--- src/rtl/video_pattern_gen_pkg.sv ---
// Shared types and constants for the video pattern generator: FSM states,
// pattern modes, colour-bar palette and the 6:2 counter packing helper.
package video_pkg;

  localparam int unsigned PIX_W = 24;
  localparam int unsigned CNT_W = 18;

  typedef enum logic [1:0] {
    ST_IDLE   = 2'd0,
    ST_ACTIVE = 2'd1,
    ST_HBLANK = 2'd2,
    ST_VBLANK = 2'd3
  } vpg_state_e;

  typedef enum logic [1:0] {
    MODE_COUNTER = 2'd0,
    MODE_BARS    = 2'd1,
    MODE_SOLID   = 2'd2,
    MODE_RSVD    = 2'd3
  } vpg_mode_e;

  localparam logic [PIX_W-1:0] BAR_WHITE   = 24'hFFFFFF;
  localparam logic [PIX_W-1:0] BAR_YELLOW  = 24'hFFFF00;
  localparam logic [PIX_W-1:0] BAR_CYAN    = 24'h00FFFF;
  localparam logic [PIX_W-1:0] BAR_GREEN   = 24'h00FF00;
  localparam logic [PIX_W-1:0] BAR_MAGENTA = 24'hFF00FF;
  localparam logic [PIX_W-1:0] BAR_RED     = 24'hFF0000;
  localparam logic [PIX_W-1:0] BAR_BLUE    = 24'h0000FF;
  localparam logic [PIX_W-1:0] BAR_BLACK   = 24'h000000;

  // Spread an 18-bit counter over the top 6 bits of each colour channel.
  function automatic logic [PIX_W-1:0] pack_counter(input logic [CNT_W-1:0] d);
    return {d[17:12], 2'b00, d[11:6], 2'b00, d[5:0], 2'b00};
  endfunction

endpackage

--- src/rtl/vpg_bar_lut.sv ---
// Colour-bar palette lookup: 3-bit bar index to 24-bit RGB.
module vpg_bar_lut
  import video_pkg::*;
(
  input  logic [2:0]       bar_idx_i,
  output logic [PIX_W-1:0] rgb_c_o
);

  always_comb begin
    rgb_c_o = BAR_BLACK;
    case (bar_idx_i)
      3'd0:    rgb_c_o = BAR_WHITE;
      3'd1:    rgb_c_o = BAR_YELLOW;
      3'd2:    rgb_c_o = BAR_CYAN;
      3'd3:    rgb_c_o = BAR_GREEN;
      3'd4:    rgb_c_o = BAR_MAGENTA;
      3'd5:    rgb_c_o = BAR_RED;
      3'd6:    rgb_c_o = BAR_BLUE;
      default: rgb_c_o = BAR_BLACK;
    endcase
  end

endmodule

--- src/rtl/video_pattern_gen.sv ---
// Test-pattern source for an AXI4-Stream video sink: counter, colour bars or
// solid fill, with per-line and per-frame blanking and a completed-frame count.
module video_pattern_gen
  import video_pkg::*;
#(
  parameter int unsigned H_ACTIVE = 640,
  parameter int unsigned V_ACTIVE = 480,
  parameter int unsigned H_BLANK  = 1750,
  parameter int unsigned V_BLANK  = 500000
) (
  input  logic             clk,
  input  logic             rstn,
  input  logic             enable,
  input  logic [1:0]       mode,
  input  logic [PIX_W-1:0] solid_rgb,
  output logic [PIX_W-1:0] m_axis_video_tdata,
  output logic             m_axis_video_tvalid,
  input  logic             m_axis_video_tready,
  output logic             m_axis_video_tuser,
  output logic             m_axis_video_tlast,
  output logic [15:0]      frame_cnt,
  output logic             busy
);

  localparam int unsigned XW    = (H_ACTIVE > 1) ? $clog2(H_ACTIVE) : 1;
  localparam int unsigned YW    = (V_ACTIVE > 1) ? $clog2(V_ACTIVE) : 1;
  localparam int unsigned BAR_W = H_ACTIVE / 8;
  localparam int unsigned BW    = (BAR_W > 1) ? $clog2(BAR_W) : 1;

  localparam logic [XW-1:0] X_LAST   = XW'(H_ACTIVE - 1);
  localparam logic [YW-1:0] Y_LAST   = YW'(V_ACTIVE - 1);
  localparam logic [BW-1:0] BAR_LAST = BW'(BAR_W - 1);
  localparam logic [31:0]   HB_LAST  = 32'(H_BLANK - 1);
  localparam logic [31:0]   VB_LAST  = 32'(V_BLANK - 1);

  vpg_state_e       state_q, state_d;
  vpg_mode_e        mode_q, mode_d;
  logic [PIX_W-1:0] solid_q, solid_d;
  logic [XW-1:0]    x_q, x_d;
  logic [YW-1:0]    y_q, y_d;
  logic [BW-1:0]    bar_cnt_q, bar_cnt_d;
  logic [2:0]       bar_idx_q, bar_idx_d;
  logic [31:0]      blank_q, blank_d;
  logic [CNT_W-1:0] d_q, d_d;
  logic [15:0]      frame_cnt_q, frame_cnt_d;
  logic             busy_q, busy_d;
  logic             tvalid_q, tvalid_d;
  logic             tuser_q, tuser_d;
  logic             tlast_q, tlast_d;
  logic [PIX_W-1:0] tdata_q, tdata_d;

  logic             accept_c;
  logic             load_beat_c;
  logic             end_line_c;
  logic [PIX_W-1:0] bar_rgb_c;
  logic [PIX_W-1:0] pix_c;

  assign accept_c = tvalid_q & m_axis_video_tready;

  // Sequencing: state, raster position, bar sub-counter, blank timer, counters.
  always_comb begin
    state_d     = state_q;
    mode_d      = mode_q;
    solid_d     = solid_q;
    x_d         = x_q;
    y_d         = y_q;
    bar_cnt_d   = bar_cnt_q;
    bar_idx_d   = bar_idx_q;
    blank_d     = blank_q;
    d_d         = d_q;
    frame_cnt_d = frame_cnt_q;
    load_beat_c = 1'b0;
    end_line_c  = 1'b0;

    case (state_q)
      ST_IDLE: begin
        if (enable) begin
          state_d     = ST_ACTIVE;
          mode_d      = vpg_mode_e'(mode);
          solid_d     = solid_rgb;
          load_beat_c = 1'b1;
        end
      end
      ST_ACTIVE: begin
        if (accept_c) begin
          d_d = d_q + CNT_W'(1);
          if (x_q == X_LAST) begin
            end_line_c = 1'b1;
            x_d        = '0;
            bar_cnt_d  = '0;
            bar_idx_d  = '0;
            blank_d    = '0;
            if (y_q < Y_LAST) begin
              y_d     = y_q + YW'(1);
              state_d = ST_HBLANK;
            end else begin
              y_d         = '0;
              frame_cnt_d = frame_cnt_q + 16'd1;
              state_d     = ST_VBLANK;
            end
          end else begin
            x_d         = x_q + XW'(1);
            load_beat_c = 1'b1;
            if (bar_cnt_q == BAR_LAST) begin
              bar_cnt_d = '0;
              bar_idx_d = bar_idx_q + 3'd1;
            end else begin
              bar_cnt_d = bar_cnt_q + BW'(1);
            end
          end
        end
      end
      ST_HBLANK: begin
        if (blank_q == HB_LAST) begin
          state_d     = ST_ACTIVE;
          load_beat_c = 1'b1;
        end else begin
          blank_d = blank_q + 32'd1;
        end
      end
      ST_VBLANK: begin
        if (blank_q == VB_LAST) begin
          if (enable) begin
            state_d     = ST_ACTIVE;
            mode_d      = vpg_mode_e'(mode);
            solid_d     = solid_rgb;
            load_beat_c = 1'b1;
          end else begin
            state_d = ST_IDLE;
          end
        end else begin
          blank_d = blank_q + 32'd1;
        end
      end
      default: state_d = ST_IDLE;
    endcase
  end

  vpg_bar_lut u_bar_lut (
    .bar_idx_i (bar_idx_d),
    .rgb_c_o   (bar_rgb_c)
  );

  // Next beat is built from the post-update position so it is ready the
  // cycle the previous one is accepted; otherwise the output regs hold.
  always_comb begin
    pix_c    = pack_counter(d_d);
    tvalid_d = tvalid_q;
    tuser_d  = tuser_q;
    tlast_d  = tlast_q;
    tdata_d  = tdata_q;

    case (mode_d)
      MODE_BARS:  pix_c = bar_rgb_c;
      MODE_SOLID: pix_c = solid_d;
      default:    pix_c = pack_counter(d_d);
    endcase

    if (load_beat_c) begin
      tvalid_d = 1'b1;
      tdata_d  = pix_c;
      tuser_d  = (x_d == '0) && (y_d == '0);
      tlast_d  = (x_d == X_LAST);
    end else if (end_line_c) begin
      tvalid_d = 1'b0;
      tuser_d  = 1'b0;
      tlast_d  = 1'b0;
    end

    busy_d = (state_d != ST_IDLE);
  end

  always_ff @(posedge clk) begin
    if (!rstn) begin
      state_q     <= ST_IDLE;
      mode_q      <= MODE_COUNTER;
      solid_q     <= '0;
      x_q         <= '0;
      y_q         <= '0;
      bar_cnt_q   <= '0;
      bar_idx_q   <= '0;
      blank_q     <= '0;
      d_q         <= '0;
      frame_cnt_q <= '0;
      busy_q      <= 1'b0;
      tvalid_q    <= 1'b0;
      tuser_q     <= 1'b0;
      tlast_q     <= 1'b0;
      tdata_q     <= '0;
    end else begin
      state_q     <= state_d;
      mode_q      <= mode_d;
      solid_q     <= solid_d;
      x_q         <= x_d;
      y_q         <= y_d;
      bar_cnt_q   <= bar_cnt_d;
      bar_idx_q   <= bar_idx_d;
      blank_q     <= blank_d;
      d_q         <= d_d;
      frame_cnt_q <= frame_cnt_d;
      busy_q      <= busy_d;
      tvalid_q    <= tvalid_d;
      tuser_q     <= tuser_d;
      tlast_q     <= tlast_d;
      tdata_q     <= tdata_d;
    end
  end

  assign m_axis_video_tdata  = tdata_q;
  assign m_axis_video_tvalid = tvalid_q;
  assign m_axis_video_tuser  = tuser_q;
  assign m_axis_video_tlast  = tlast_q;
  assign frame_cnt           = frame_cnt_q;
  assign busy                = busy_q;

endmodule

--- config.mk ---
export PLATFORM = ihp-sg13g2
export DESIGN_NAME = video_pattern_gen
export DESIGN_NICKNAME = d
export VERILOG_FILES = /design/src/rtl/video_pattern_gen_pkg.sv /design/src/rtl/vpg_bar_lut.sv /design/src/rtl/video_pattern_gen.sv
export SDC_FILE = /design/constraint.sdc
export NUM_CORES = 1
export LEC_CHECK = 0
export BUFFER_PORTS_ARGS = -buffer_cell sg13g2_buf_2
export CAP_MARGIN = 20
export CORE_UTILIZATION = 60
export DETAILED_ROUTE_END_ITERATION = 7
export PLACE_DENSITY = 0.82
export SLEW_MARGIN = 20
export SYNTH_ARGS = -nofsm -noshare
export SYNTH_HDL_FRONTEND = slang
export SYNTH_SLANG_ARGS = --single-unit
--- constraint.sdc ---
create_clock -name clk -period 2 [get_ports clk]
set_input_delay 0.2 -clock clk [delete_from_list [all_inputs] [get_ports clk]]
set_output_delay 0.2 -clock clk [all_outputs]
set_load 0.005 [all_outputs]
# [Word-level counts from Yosys, hierarchy flattened]
# Cells that the tools add are included.
[totals] regBits=151 latchBits=0 ram_bits=0 romBits=0 out_inout_bits=44 wordCells=105 memories=0
[classes] n_addsub=7 multipliers=0 div=0 n_lt_le_gt_ge=1 n_eq_ne=20 n_shift=0 muxes=49 bitwise=2 n_reduce_logical=11
[ops] operator="24-bit case mux with 7 select lines" n=1
[ops] operator="32-bit 2-to-1 mux" n=4
[ops] operator="24-bit case mux with 2 select lines" n=2
[ops] operator="32-bit case mux with 3 select lines" n=1
[ops] operator="24-bit 2-to-1 mux" n=2
[ops] operator="18-bit 2-to-1 mux" n=2
[ops] operator="9-bit 2-to-1 mux" n=4
[ops] operator="32-bit by 1-bit adder with 32-bit output, second input constant" n=1
[ops] operator="32-bit by 11-bit == test with 1-bit output, second input constant" n=1
[ops] operator="32-bit by 19-bit == test with 1-bit output, second input constant" n=1
[ops] operator="10-bit 2-to-1 mux" n=3
[ops] operator="10-bit == test, second input constant" n=2
[ops] operator="18-bit by 1-bit adder with 18-bit output, second input constant" n=1
[ops] operator="16-bit by 1-bit adder with 16-bit output, second input constant" n=1
[ops] operator="1-bit 2-to-1 mux" n=14
[ops] operator="2-bit 2-to-1 mux" n=7
[ops] operator="7-bit 2-to-1 mux" n=2
[ops] operator="3-bit 2-to-1 mux" n=4
[ops] operator="10-bit by 1-bit adder with 10-bit output, second input constant" n=1
[ops] operator="10-bit zero test" n=1
[ops] operator="9-bit by 1-bit adder with 9-bit output, second input constant" n=1
[ops] operator="3-bit == test, second input constant" n=3
[ops] operator="9-bit zero test" n=1
[ops] operator="9-bit less-than comparator, second input constant" n=1
[ops] operator="21 further kinds" n=29

# [Depth between registers and ports, before layout]
# Gate-level depths: netlist of run 1.
[logic_depth] word_depth=8 mapped_depth=12

# [Modules after synthesis]
# Synthesis of run 1 repeated with hierarchy kept, for this count alone.
[hier_totals] hier_cells=971 hier_area_um2=15770.0
[by_module_without_submodules] module="video_pattern_gen" n_inst=1 cells_each=947 area_per_inst_um2=15595.8 seq_area_each_um2=7397.3
[by_module_without_submodules] module="vpg_bar_lut" n_inst=1 cells_each=24 area_per_inst_um2=174.2 seq_area_each_um2=0.0

# [Least setup slack after synthesis of run 1]
# Ideal clock, no wire load.
[synth_path] path_kind="register -> register" startpoint="reg blank_q[15]" endpoint="reg tdata_q[2], in the netlist m_axis_video_tdata[2]" setup_time_ns=0.128 arrival_time_ns=1.501 slack_ns=0.371 path_stages_with_launch=13 period_less_slack_ns=1.629 cell_sequence="dfrbpq_1 buf_2 and4_1 buf_2 and3_1 and4_1 a21o_1 buf_2 mux2_1 buf_2 buf_4 a221oi_1 a21oi_1"
[synth_via] elab_chain_cells=5 elab_cells_between_ends=12
[synth_lines] item="from (decl)" line_no="video_pattern_gen.sv:43" rtl="logic [31:0] blank_q, blank_d;"
[synth_lines] item="from (signal assigned)" line_no="video_pattern_gen.sv:198" rtl="blank_q <= blank_d;"
[synth_lines] item="32-bit by 19-bit == test with 1-bit output" line_no="video_pattern_gen.sv:122" rtl="if (blank_q == VB_LAST) begin"
[synth_lines] item="2-bit 2-to-1 mux" line_no="video_pattern_gen.sv:122"
[synth_lines] item="2-bit case mux with 2 select lines" line_no="video_pattern_gen.sv:75" rtl="case (state_q)"
[synth_lines] item="2-bit == test or 2-bit by 1-bit == test with 1-bit output (tied branches)" line_no="video_pattern_gen.sv:153" rtl="case (mode_d)"
[synth_lines] item="24-bit case mux with 2 select lines" line_no="video_pattern_gen.sv:153"
[synth_lines] item="to (signal assigned)" line_no="video_pattern_gen.sv:205" rtl="tdata_q <= tdata_d;"
[synth_lines] item="to (decl)" line_no="video_pattern_gen.sv:50" rtl="logic [PIX_W-1:0] tdata_q, tdata_d;"
# Parallel ways exist; a longest one is shown, timed or not.
# A chain may end at the register's enable or synchronous reset.

# [Worst setup path after layout of run 1]
[layout_path] startpoint="reg blank_q[17]" endpoint="reg tdata_q[4], in the netlist m_axis_video_tdata[4]"
# Same word-level chain as after synthesis.

==> impl_metrics.yaml, run 1 <==
global_route:
  grt_first_pass_wirelength_um: 47000
  grt_max_degree: 17
  grt-ovfl-total: 0
  grt_use_total_pct: 10.3
  metal2_usage_pct: 26.8
  grt_pass1_vias: 7505
  use_metal3_pct: 15.5
  use_metal4_pct: 0.220
  antenna_found_initial: 0
  busiest_layer: "Metal2"
timing:
  setup_viol: 0
  timing.final.ws_setup_ns: 0.141
  slew_violations: 0
  relSlewSlack_pct: 86.0
  finalCritPeriodShare_pct: 93.0
  fmax_mhz: 538
  tightestPinTransition_ns: 0.350
  setup_tns_ns: 0
  fin_skew_ns: 0.0109
  hold_viol: 0
  period_minus_slack_ns: 1.86
  rsz0062_at_grt: "no"
  drv_fanout: 1
clock_tree:
  clk_latency_ns: 0.37
  tritoncts: "done"
  h-tree-depth: 5
  cts_made_buffers: 49
  cts_sinks: 151
  cts_buffer_depth: 3
  root_buffer: "buf_8"
  path_clk_slew_ns: 0.03
hold_path:
  min_to: "solid_q[22]"
  hold_path.startpoint: "solid_rgb[22]"
  min_path_type: "in2reg"
  hold_depth: 3
floorplan:
  core_sq_um: 24700
  n_tap_cell: 0
  rows: 41
  start_util_pct: 61.9
  fp.dieW_um: 195
  ios: 74
  dieArea_sq_um: 37900
  dieHeight_um: 195
run_status:
  violations: "max-fanout violations"
  outcome: "finished, violations left"
cells_and_area:
  num-fill-cells: 1087
  seqCellArea_sq_um: 7400
  nNetsFinal: 1285
  fin_cells: 1262
  drive_gt1_share_pct: 11.7
  n_antenna_cell: 0
  multiInputGateArea_sq_um: 6960
  syn2layout_area_growth_pct: 22.2
job:
  cap_viol_max_count: 0
logic_synthesis:
  synthTopCellsByArea: "dfrbpq_1 48%, nor2_1 5.0%, nand2_1 4.7%"
  ys.flop_type: "dfrbpq_1"
  synthCells: 976
  syn_area_per_cell_sq_um: 15.7
  seq_area_frac_synth_pct: 48.4
  ys_ff_latch: 151
  synth_top_area_share_pct: 48.4
  yosys_warnings: 1
  synthesis.area_sq_um: 15300
  synth.distinct_cells: 34
  synth_area_leader_cell: "dfrbpq_1"
critical_path:
  r2r-end: "m_axis_video_tdata[4]"
  critPathRequiredTime_ns: 2.24
  r2r_start: "blank_q[17]"
  critPathCaptureType: "register"
  crit_path_max_fanout: 7
  crit_arrival_ns: 2.10
  path_class: "reg2reg"
  cp-start-kind: "register"
  r2r_cells: 9
  reg2reg_slack_ns: 0.14
power:
  power_density_nw_per_um2: 427
  cellLeakagePower_nw: 482
  total_power_mw: 7.98
  peakVddDrop_uv: 8570
routing:
  antenna_left: 0
  drc: 0
  wl_metal2_um: 15900
  route.vias.total: 7417
  firstDrtPassIters: 4
  drt_iter0_drc: 478
  wl_metal4_um: 1110
  vias_per_cell: 5.88
  wl_per_cell_um: 23.3
  routed_wl_um: 29400
  wl_metal3_um: 12400
placement:
  post-place-ws_ns: 0.128
  portBuffers: 73
  hpwl_um: 22000
  dp.cells: 1192
  globalplace.congestion: 0.509
==> worst max-delay path: stages, from the launching register on <==
cell,delay [ns]
dfrbpq_1,0.23
and4_1,0.25
and3_1,0.16
and4_1,0.19
a21o_1,0.19
buf_1,0.17
buf_1,0.16
buf_1,0.17
a221oi_1,0.12
a21oi_1,0.09
==> state kept, by name, indices dropped and copies added, names as in the netlist, 7 cells and up <==
register and count:
bar_cnt_q 7, blank_q 32, d_q 18, frame_cnt 16, m_axis_video_tdata 24, solid_q 24
x_q 10, y_q 9
==> how the worst max path moves through the flow <==
| stage | start | endpoint | slack, ns | depth (start not counted) |
|---|---|---|---|---|
| floorplan | blank_q[15] | m_axis_video_tdata[2] | 0.37 | 12 |
| global placement | blank_q[5] | m_axis_video_tdata[19] | 0.21 | 9 |
| detailed placement | blank_q[17] | m_axis_video_tdata[9] | 0.13 | 9 |
| CTS | blank_q[17] | m_axis_video_tdata[9] | 0.12 | 9 |
| global route | blank_q[19] | m_axis_video_tdata[3] | 0.02 | 9 |
| finish | blank_q[17] | m_axis_video_tdata[4] | 0.14 | 9 |
==> placed cells by master (no fill, tap or decap), types with 9 or more instances in the layout <==
cell type  instances
a221oi_1          24
buf_8             36
a22oi_1            9
buf_16            16
nor4_1            25
o21ai_1           47
nand4_1           25
and3_1            23
nor2b_1           16
mux2_1            14
xor2_1            15
nand3_1           33
xnor2_1           49
or2_1             17
buf_2             80
inv_1             49
dfrbpq_1         151
tiehi            151
nor2_1           105
a21oi_1           71
and2_1            53
nand2b_1          10
nor3_1            28
buf_1             72
nand2_1           99
==> layout make-up <==
cell class / count / share of cell area [%]
Timing Repair Buffer: 164 / 7.82
Sequential cell: 151 / 39.6
Clock buffer: 49 / 8.05
Multi-Input combinational cell: 698 / 37.3
Tie cell: 151 / 5.86
Inverter: 40 / 1.17
Clock inverter: 9 / 0.262
==> repair_timing <==
action	CTS	global route
gates resized for setup	0	3
endpoints found under the setup margin	0	10
setup buffers	0	6
endpoints found under the hold margin	4	2
hold buffers	4	2
==> kinds of logic after synthesis <==
group           share of synthesized area [%]
simple gates                             26.9
compound gates                           10.8
flops                                    48.4
buf+inv                                  6.18
xor+xnor                                 6.08
mux                                      1.66
other cells                            0.0475
==> cell usage after synthesis, types with 3 or more instances <==
library cell / number
nor4_2: 3
a21oi_2: 3
inv_1: 40
or4_1: 7
and2_1: 53
nand2_1: 99
dfrbpq_1: 151
a221oi_1: 24
buf_4: 3
buf_1: 46
nor2_1: 105
mux2_1: 14
a21oi_1: 71
nand4_1: 25
nand3_1: 33
and4_1: 7
or2_1: 17
nor3_1: 28
nor4_1: 27
a22oi_1: 9
a21o_1: 7
nand2b_1: 10
and3_1: 23
o21ai_1: 47
buf_2: 36
nor2b_1: 16
xor2_1: 15
xnor2_1: 49
==> power breakdown <==
part / internal [mW] / total [mW] / switching [mW]
registers: 4.19 / 4.21 / 0.0286
clock network: 2.38 / 3.44 / 1.06
logic: 0.124 / 0.330 / 0.206
total: 6.69 / 7.98 / 1.29
==> metal layers <==
| metal | share of wire (%) | vias up |
|---|---|---|
| Metal1 | - | 3858 |
| Metal3 | 42 | 213 |
| Metal2 | 54 | 3346 |
| Metal5 | 0 | - |
| Metal4 | 3.8 | 0 |
==> stage by stage <==
| step | cell area (sq um) | util [%] | hold slack (ns) |
|---|---|---|---|
| 3_5_place_dp | 17000 | 68.7 | 0.290 |
| 2_1_floorplan | 16400 | - | 0.276 |
| 3_3_place_gp | 17000 | 68.7 | 0.286 |
| 6_report | 18700 | 75.7 | 0.0219 |
| 5_1_grt | 18700 | 75.7 | 0.00118 |
| 4_1_cts | 18600 | 75.2 | 0.00146 |
No activity file was read; power rests on OpenSTA's default activity.
==> inputs of run 2 (changes only) <==
--- a/config.mk
+++ b/config.mk
@@ -9,5 +9,5 @@
 export CAP_MARGIN = 20
-export CORE_UTILIZATION = 60
+export CORE_UTILIZATION = 65
 export DETAILED_ROUTE_END_ITERATION = 7
-export PLACE_DENSITY = 0.82
+export PLACE_DENSITY = 0.88
 export SLEW_MARGIN = 20
==> constraint.sdc (replaced) <==
create_clock -name clk -period 2.31 [get_ports clk]
set_input_delay 0.462 -clock clk [delete_from_list [all_inputs] [get_ports clk]]
set_output_delay 0.462 -clock clk [all_outputs]
set_load 0.005 [all_outputs]
==> impl_metrics.yaml, run 2 (synthesis gave the netlist of run 1 again) <==
critical_path:
  cp-start-kind: "register"
  crit_arrival_ns: 2.26
  critPathCaptureType: "register"
  path_class: "reg2reg"
  crit_path_max_fanout: 8
  critPathRequiredTime_ns: 2.54
timing:
  relSlewSlack_pct: 85.4
  slew_violations: 0
  fin_skew_ns: 0.00833
  rsz0062_at_grt: "no"
  hold_viol: 0
  finalCritPeriodShare_pct: 87.8
  drv_fanout: 1
  period_minus_slack_ns: 2.03
  setup_viol: 0
  setup_tns_ns: 0
  tightestPinTransition_ns: 0.366
  fmax_mhz: 493
  timing.final.ws_setup_ns: 0.281
cells_and_area:
  nNetsFinal: 1257
  drive_gt1_share_pct: 10.9
  max_flop_register: "blank_q"
  syn2layout_area_growth_pct: 19.9
  largest_reg_flops: 32
  n_antenna_cell: 0
  num-fill-cells: 912
  multiInputGateArea_sq_um: 6940
  seqCellArea_sq_um: 7400
  design_area_sq_um: 18300
  final_cell_mix: "151 x dfrbpq_1, 151 x tiehi, 105 x nor2_1"
power:
  cellLeakagePower_nw: 420
  power_density_nw_per_um2: 377
  peakVddDrop_uv: 8460
floorplan:
  ios: 74
  fp.dieW_um: 188
  dieHeight_um: 188
  rows: 40
  dieArea_sq_um: 35500
  core_sq_um: 23200
  n_tap_cell: 0
  start_util_pct: 66.1
global_route:
  grt-ovfl-total: 0
  grt_use_total_pct: 11.4
  grt_first_pass_wirelength_um: 48400
  grt_pass1_vias: 7444
  grt_max_degree: 17
  antenna_found_initial: 0
routing:
  routed_wl_um: 30200
  antenna_left: 0
  drt_iter0_drc: 639
  drc: 0
  firstDrtPassIters: 5
  route.vias.total: 7554
  wl_per_cell_um: 24.5
  vias_per_cell: 6.12
placement:
  hpwl_um: 21800
  portBuffers: 73
  post-place-ws_ns: 0.279
  globalplace.congestion: 0.504
  place_area_sq_um: 16800
clock_tree:
  cts_sinks: 151
  cts_hold_buf: 0
  root_buffer: "buf_8"
  cts_buffer_depth: 3
  h-tree-depth: 5
  post-cts-setup-buffers: 0
  clk_latency_ns: 0.37
  cts_made_buffers: 49
  cts_resized: 0
  tritoncts: "done"
  path_clk_slew_ns: 0.03
hold_path:
  min_path_type: "in2reg"
run_status:
  outcome: "finished, violations left"
  violations: "max-fanout violations"
job:
  cap_viol_max_count: 0
==> run 2: changes by cell type in the layout (fill, tap and decap cells not counted), sizes merged <==
cell	delta
buf	-22
dlygate4sd3	-6
==> run 2: worst paths after layout <==
path	startpoint	to	slack (ns)	cells after the start
max	blank_q[31]	m_axis_video_tdata[12]	0.28	8
min	solid_rgb[13]	solid_q[13]	0.27	3
max reg2reg	blank_q[31]	m_axis_video_tdata[12]	0.28	8
min reg2reg	solid_q[23]	solid_q[23]	0.30	2
==> run 2: per-layer routing <==
layer   GRT usage, %  routed length (um)  up-vias  share of wire, %
Metal5             0                   0        -                 0
Metal4         0.628                1900        0               6.3
Metal3          16.5               12400      342                41
Metal2          30.3               15900     3412                53
Metal1             -                   -     3800                 -
==> run 2: layout make-up <==
class,count,share of cell area [%]
Sequential cell,151,40.4
Multi-Input combinational cell,698,37.9
Clock buffer,49,8.21
Timing Repair Buffer,136,6.12
Tie cell,151,5.98
Inverter,40,1.19
Clock inverter,9,0.267
==> run 2: report_power, final <==
group | internal, mW | switching [mW]
registers | 3.62 | 0.0294
clock network | 2.06 | 0.913
logic | 0.0948 | 0.183
total | 5.78 | 1.13
==> run 2: worst max-delay path, cell delays in order (launching register included) <==
cell and delay, ns:
dfrbpq_1 0.19, nor4_1 0.26, nand4_1 0.23, nor3_2 0.18, a21o_1 0.18, buf_1 0.19
mux2_1 0.29, a21oi_2 0.24, a21oi_1 0.13
==> run 2: stage by stage <==
| step | std cells | hold WS [ns] | utilization (%) | total power, mW |
|---|---|---|---|---|
| final | 1234 | 0.273 | 79.2 | 6.91 |
| after global routing | 1234 | 0.248 | 79.2 | 7.06 |
| after CTS | 1234 | 0.247 | 79.2 | 6.91 |
| after detailed placement | 1176 | 0.290 | 72.5 | 3.94 |
| after global placement | 1176 | 0.287 | 72.5 | 3.93 |
| after floorplan | 1126 | 0.276 | - | 3.84 |
==> inputs of run 3 (changes only) <==
Settings changed: CORE_UTILIZATION 65 to 45, PLACE_DENSITY 0.88 to default.
==> impl_metrics.yaml, run 3 (synthesis gave the netlist of run 1 again) <==
run_status:
  outcome: "finished, violations left"
  violations: "max-fanout violations"
cells_and_area:
  nNetsFinal: 1262
  drive_gt1_share_pct: 11.1
  n_antenna_cell: 0
  final_cell_mix: "151 x dfrbpq_1, 151 x tiehi, 105 x nor2_1"
  largest_reg_flops: 32
  syn2layout_area_growth_pct: 20.1
  max_flop_register: "blank_q"
power:
  sw_frac_of_total_pct: 16.3
  peakVddDrop_uv: 3210
  total_power_mw: 6.91
  cellLeakagePower_nw: 1020
  p_switching_mw: 1.12
  sequentialPowerShare_pct: 52.8
  combPwrFrac_pct: 4.0
  clock_power_share_pct: 43.2
  p_int_mw: 5.78
  power_density_nw_per_um2: 376
timing:
  fin_skew_ns: 0.0127
  period_minus_slack_ns: 1.92
  setup_viol: 0
  fmax_mhz: 520
  drv_fanout: 1
  finalCritPeriodShare_pct: 83.3
  relSlewSlack_pct: 82.7
  timing.final.ws_setup_ns: 0.387
  slew_violations: 0
  hold_viol: 0
  setup_tns_ns: 0
  tightestPinTransition_ns: 0.434
  rsz0062_at_grt: "no"
clock_tree:
  clk_latency_ns: 0.37
  cts_sinks: 151
  path_clk_slew_ns: 0.03
  cts_hold_buf: 0
  h-tree-depth: 5
  cts_made_buffers: 49
  root_buffer: "buf_8"
  post-cts-setup-buffers: 0
  cts_buffer_depth: 3
  tritoncts: "done"
  cts_resized: 0
floorplan:
  core_sq_um: 33400
  rows: 48
  dieHeight_um: 219
  start_util_pct: 45.8
  ios: 74
  fp.dieW_um: 219
  dieArea_sq_um: 48100
  n_tap_cell: 0
routing:
  route.vias.total: 7054
  firstDrtPassIters: 4
  drc: 0
  vias_per_cell: 5.69
  routed_wl_um: 28900
  antenna_left: 0
  drt_iter0_drc: 350
  wl_per_cell_um: 23.3
critical_path:
  crit_path_frequent_cell: "buf_1"
  cp-start-kind: "register"
  cp_cell_sequence: "nor4_1 -> nand4_1 -> nor3_2 -> a21o_1 -> buf_1 -> buf_1 -> mux2_1 -> nand2_1 -> a21oi_1"
  critPathMaxStageDelay_ns: 0.27
  crit_path_max_fanout: 8
  critPathSlowestCell: "a21o_1"
  critPathRequiredTime_ns: 2.55
  crit_arrival_ns: 2.16
  path_class: "reg2reg"
  critPathCaptureType: "register"
global_route:
  grt_pass1_vias: 7338
  antenna_found_initial: 0
  grt-ovfl-total: 0
  grt_max_degree: 17
  grt_first_pass_wirelength_um: 46200
  grt_use_total_pct: 8.09
placement:
  post-place-ws_ns: 0.271
  portBuffers: 73
  hpwl_um: 22200
  globalplace.congestion: 0.507
job:
  cap_viol_max_count: 0
hold_path:
  min_path_type: "in2reg"
[run 3: layout make-up]
cell class              count  area [sq um]
tie cells                 151          1100
flip-flops and latches    151          7400
clock inverters             9          49.0
multi-input cells         698          6940
clock buffers              49          1500
fillers                  1873         15000
repair buffers            141          1160
inverters                  40           218
[run 3: worst max-delay path: cells and delay by family (launching register included)]
| kind | cells | cell delay, ns |
|---|---|---|
| AOI/OAI and AO/OA | 2 | 0.33 |
| DFF | 1 | 0.19 |
| and+or+nand+nor | 4 | 0.65 |
| buffers and inverters | 2 | 0.40 |
| muxes | 1 | 0.20 |
[run 3: per-layer routing]
| layer | GRT usage, % | wire length, um | vias to the layer above |
|---|---|---|---|
| Metal5 | 0 | 0 | - |
| Metal4 | 0.0458 | 631 | 0 |
| Metal3 | 13.1 | 12800 | 101 |
| Metal2 | 19.9 | 15400 | 3147 |
| Metal1 | - | - | 3806 |
[run 3: path summary, 6_finish.rpt]
check,to,depth (start not counted),slack (ns),start
setup / recovery,m_axis_video_tdata[9],9,0.39,blank_q[5]
hold / removal,solid_q[13],3,0.27,solid_rgb[13]
setup reg to reg,m_axis_video_tdata[9],9,0.39,blank_q[5]
hold reg to reg,solid_q[20],2,0.30,solid_q[20]
[run 3: stage by stage]
| stage | hold slack [ns] | instances | utilization (%) | instance area, sq um |
|---|---|---|---|---|
| 2_1_floorplan | 0.276 | 1126 | - | 16400 |
| 3_3_place_gp | 0.286 | 1181 | 50.4 | 16800 |
| 3_5_place_dp | 0.290 | 1181 | 50.4 | 16800 |
| 4_1_cts | 0.236 | 1239 | 55.1 | 18400 |
| 5_1_grt | 0.219 | 1239 | 55.1 | 18400 |
| 6_report | 0.266 | 1239 | 55.1 | 18400 |
[run 3: power groups by stage]
stage | logic [mW] | clock network [mW] | registers (mW)
after floorplan | 0.170 | 0 | 3.67
after global placement | 0.271 | 0 | 3.68
after detailed placement | 0.271 | 0 | 3.68
after CTS | 0.273 | 3.03 | 3.65
after global routing | 0.308 | 3.15 | 3.65
final | 0.273 | 2.98 | 3.65
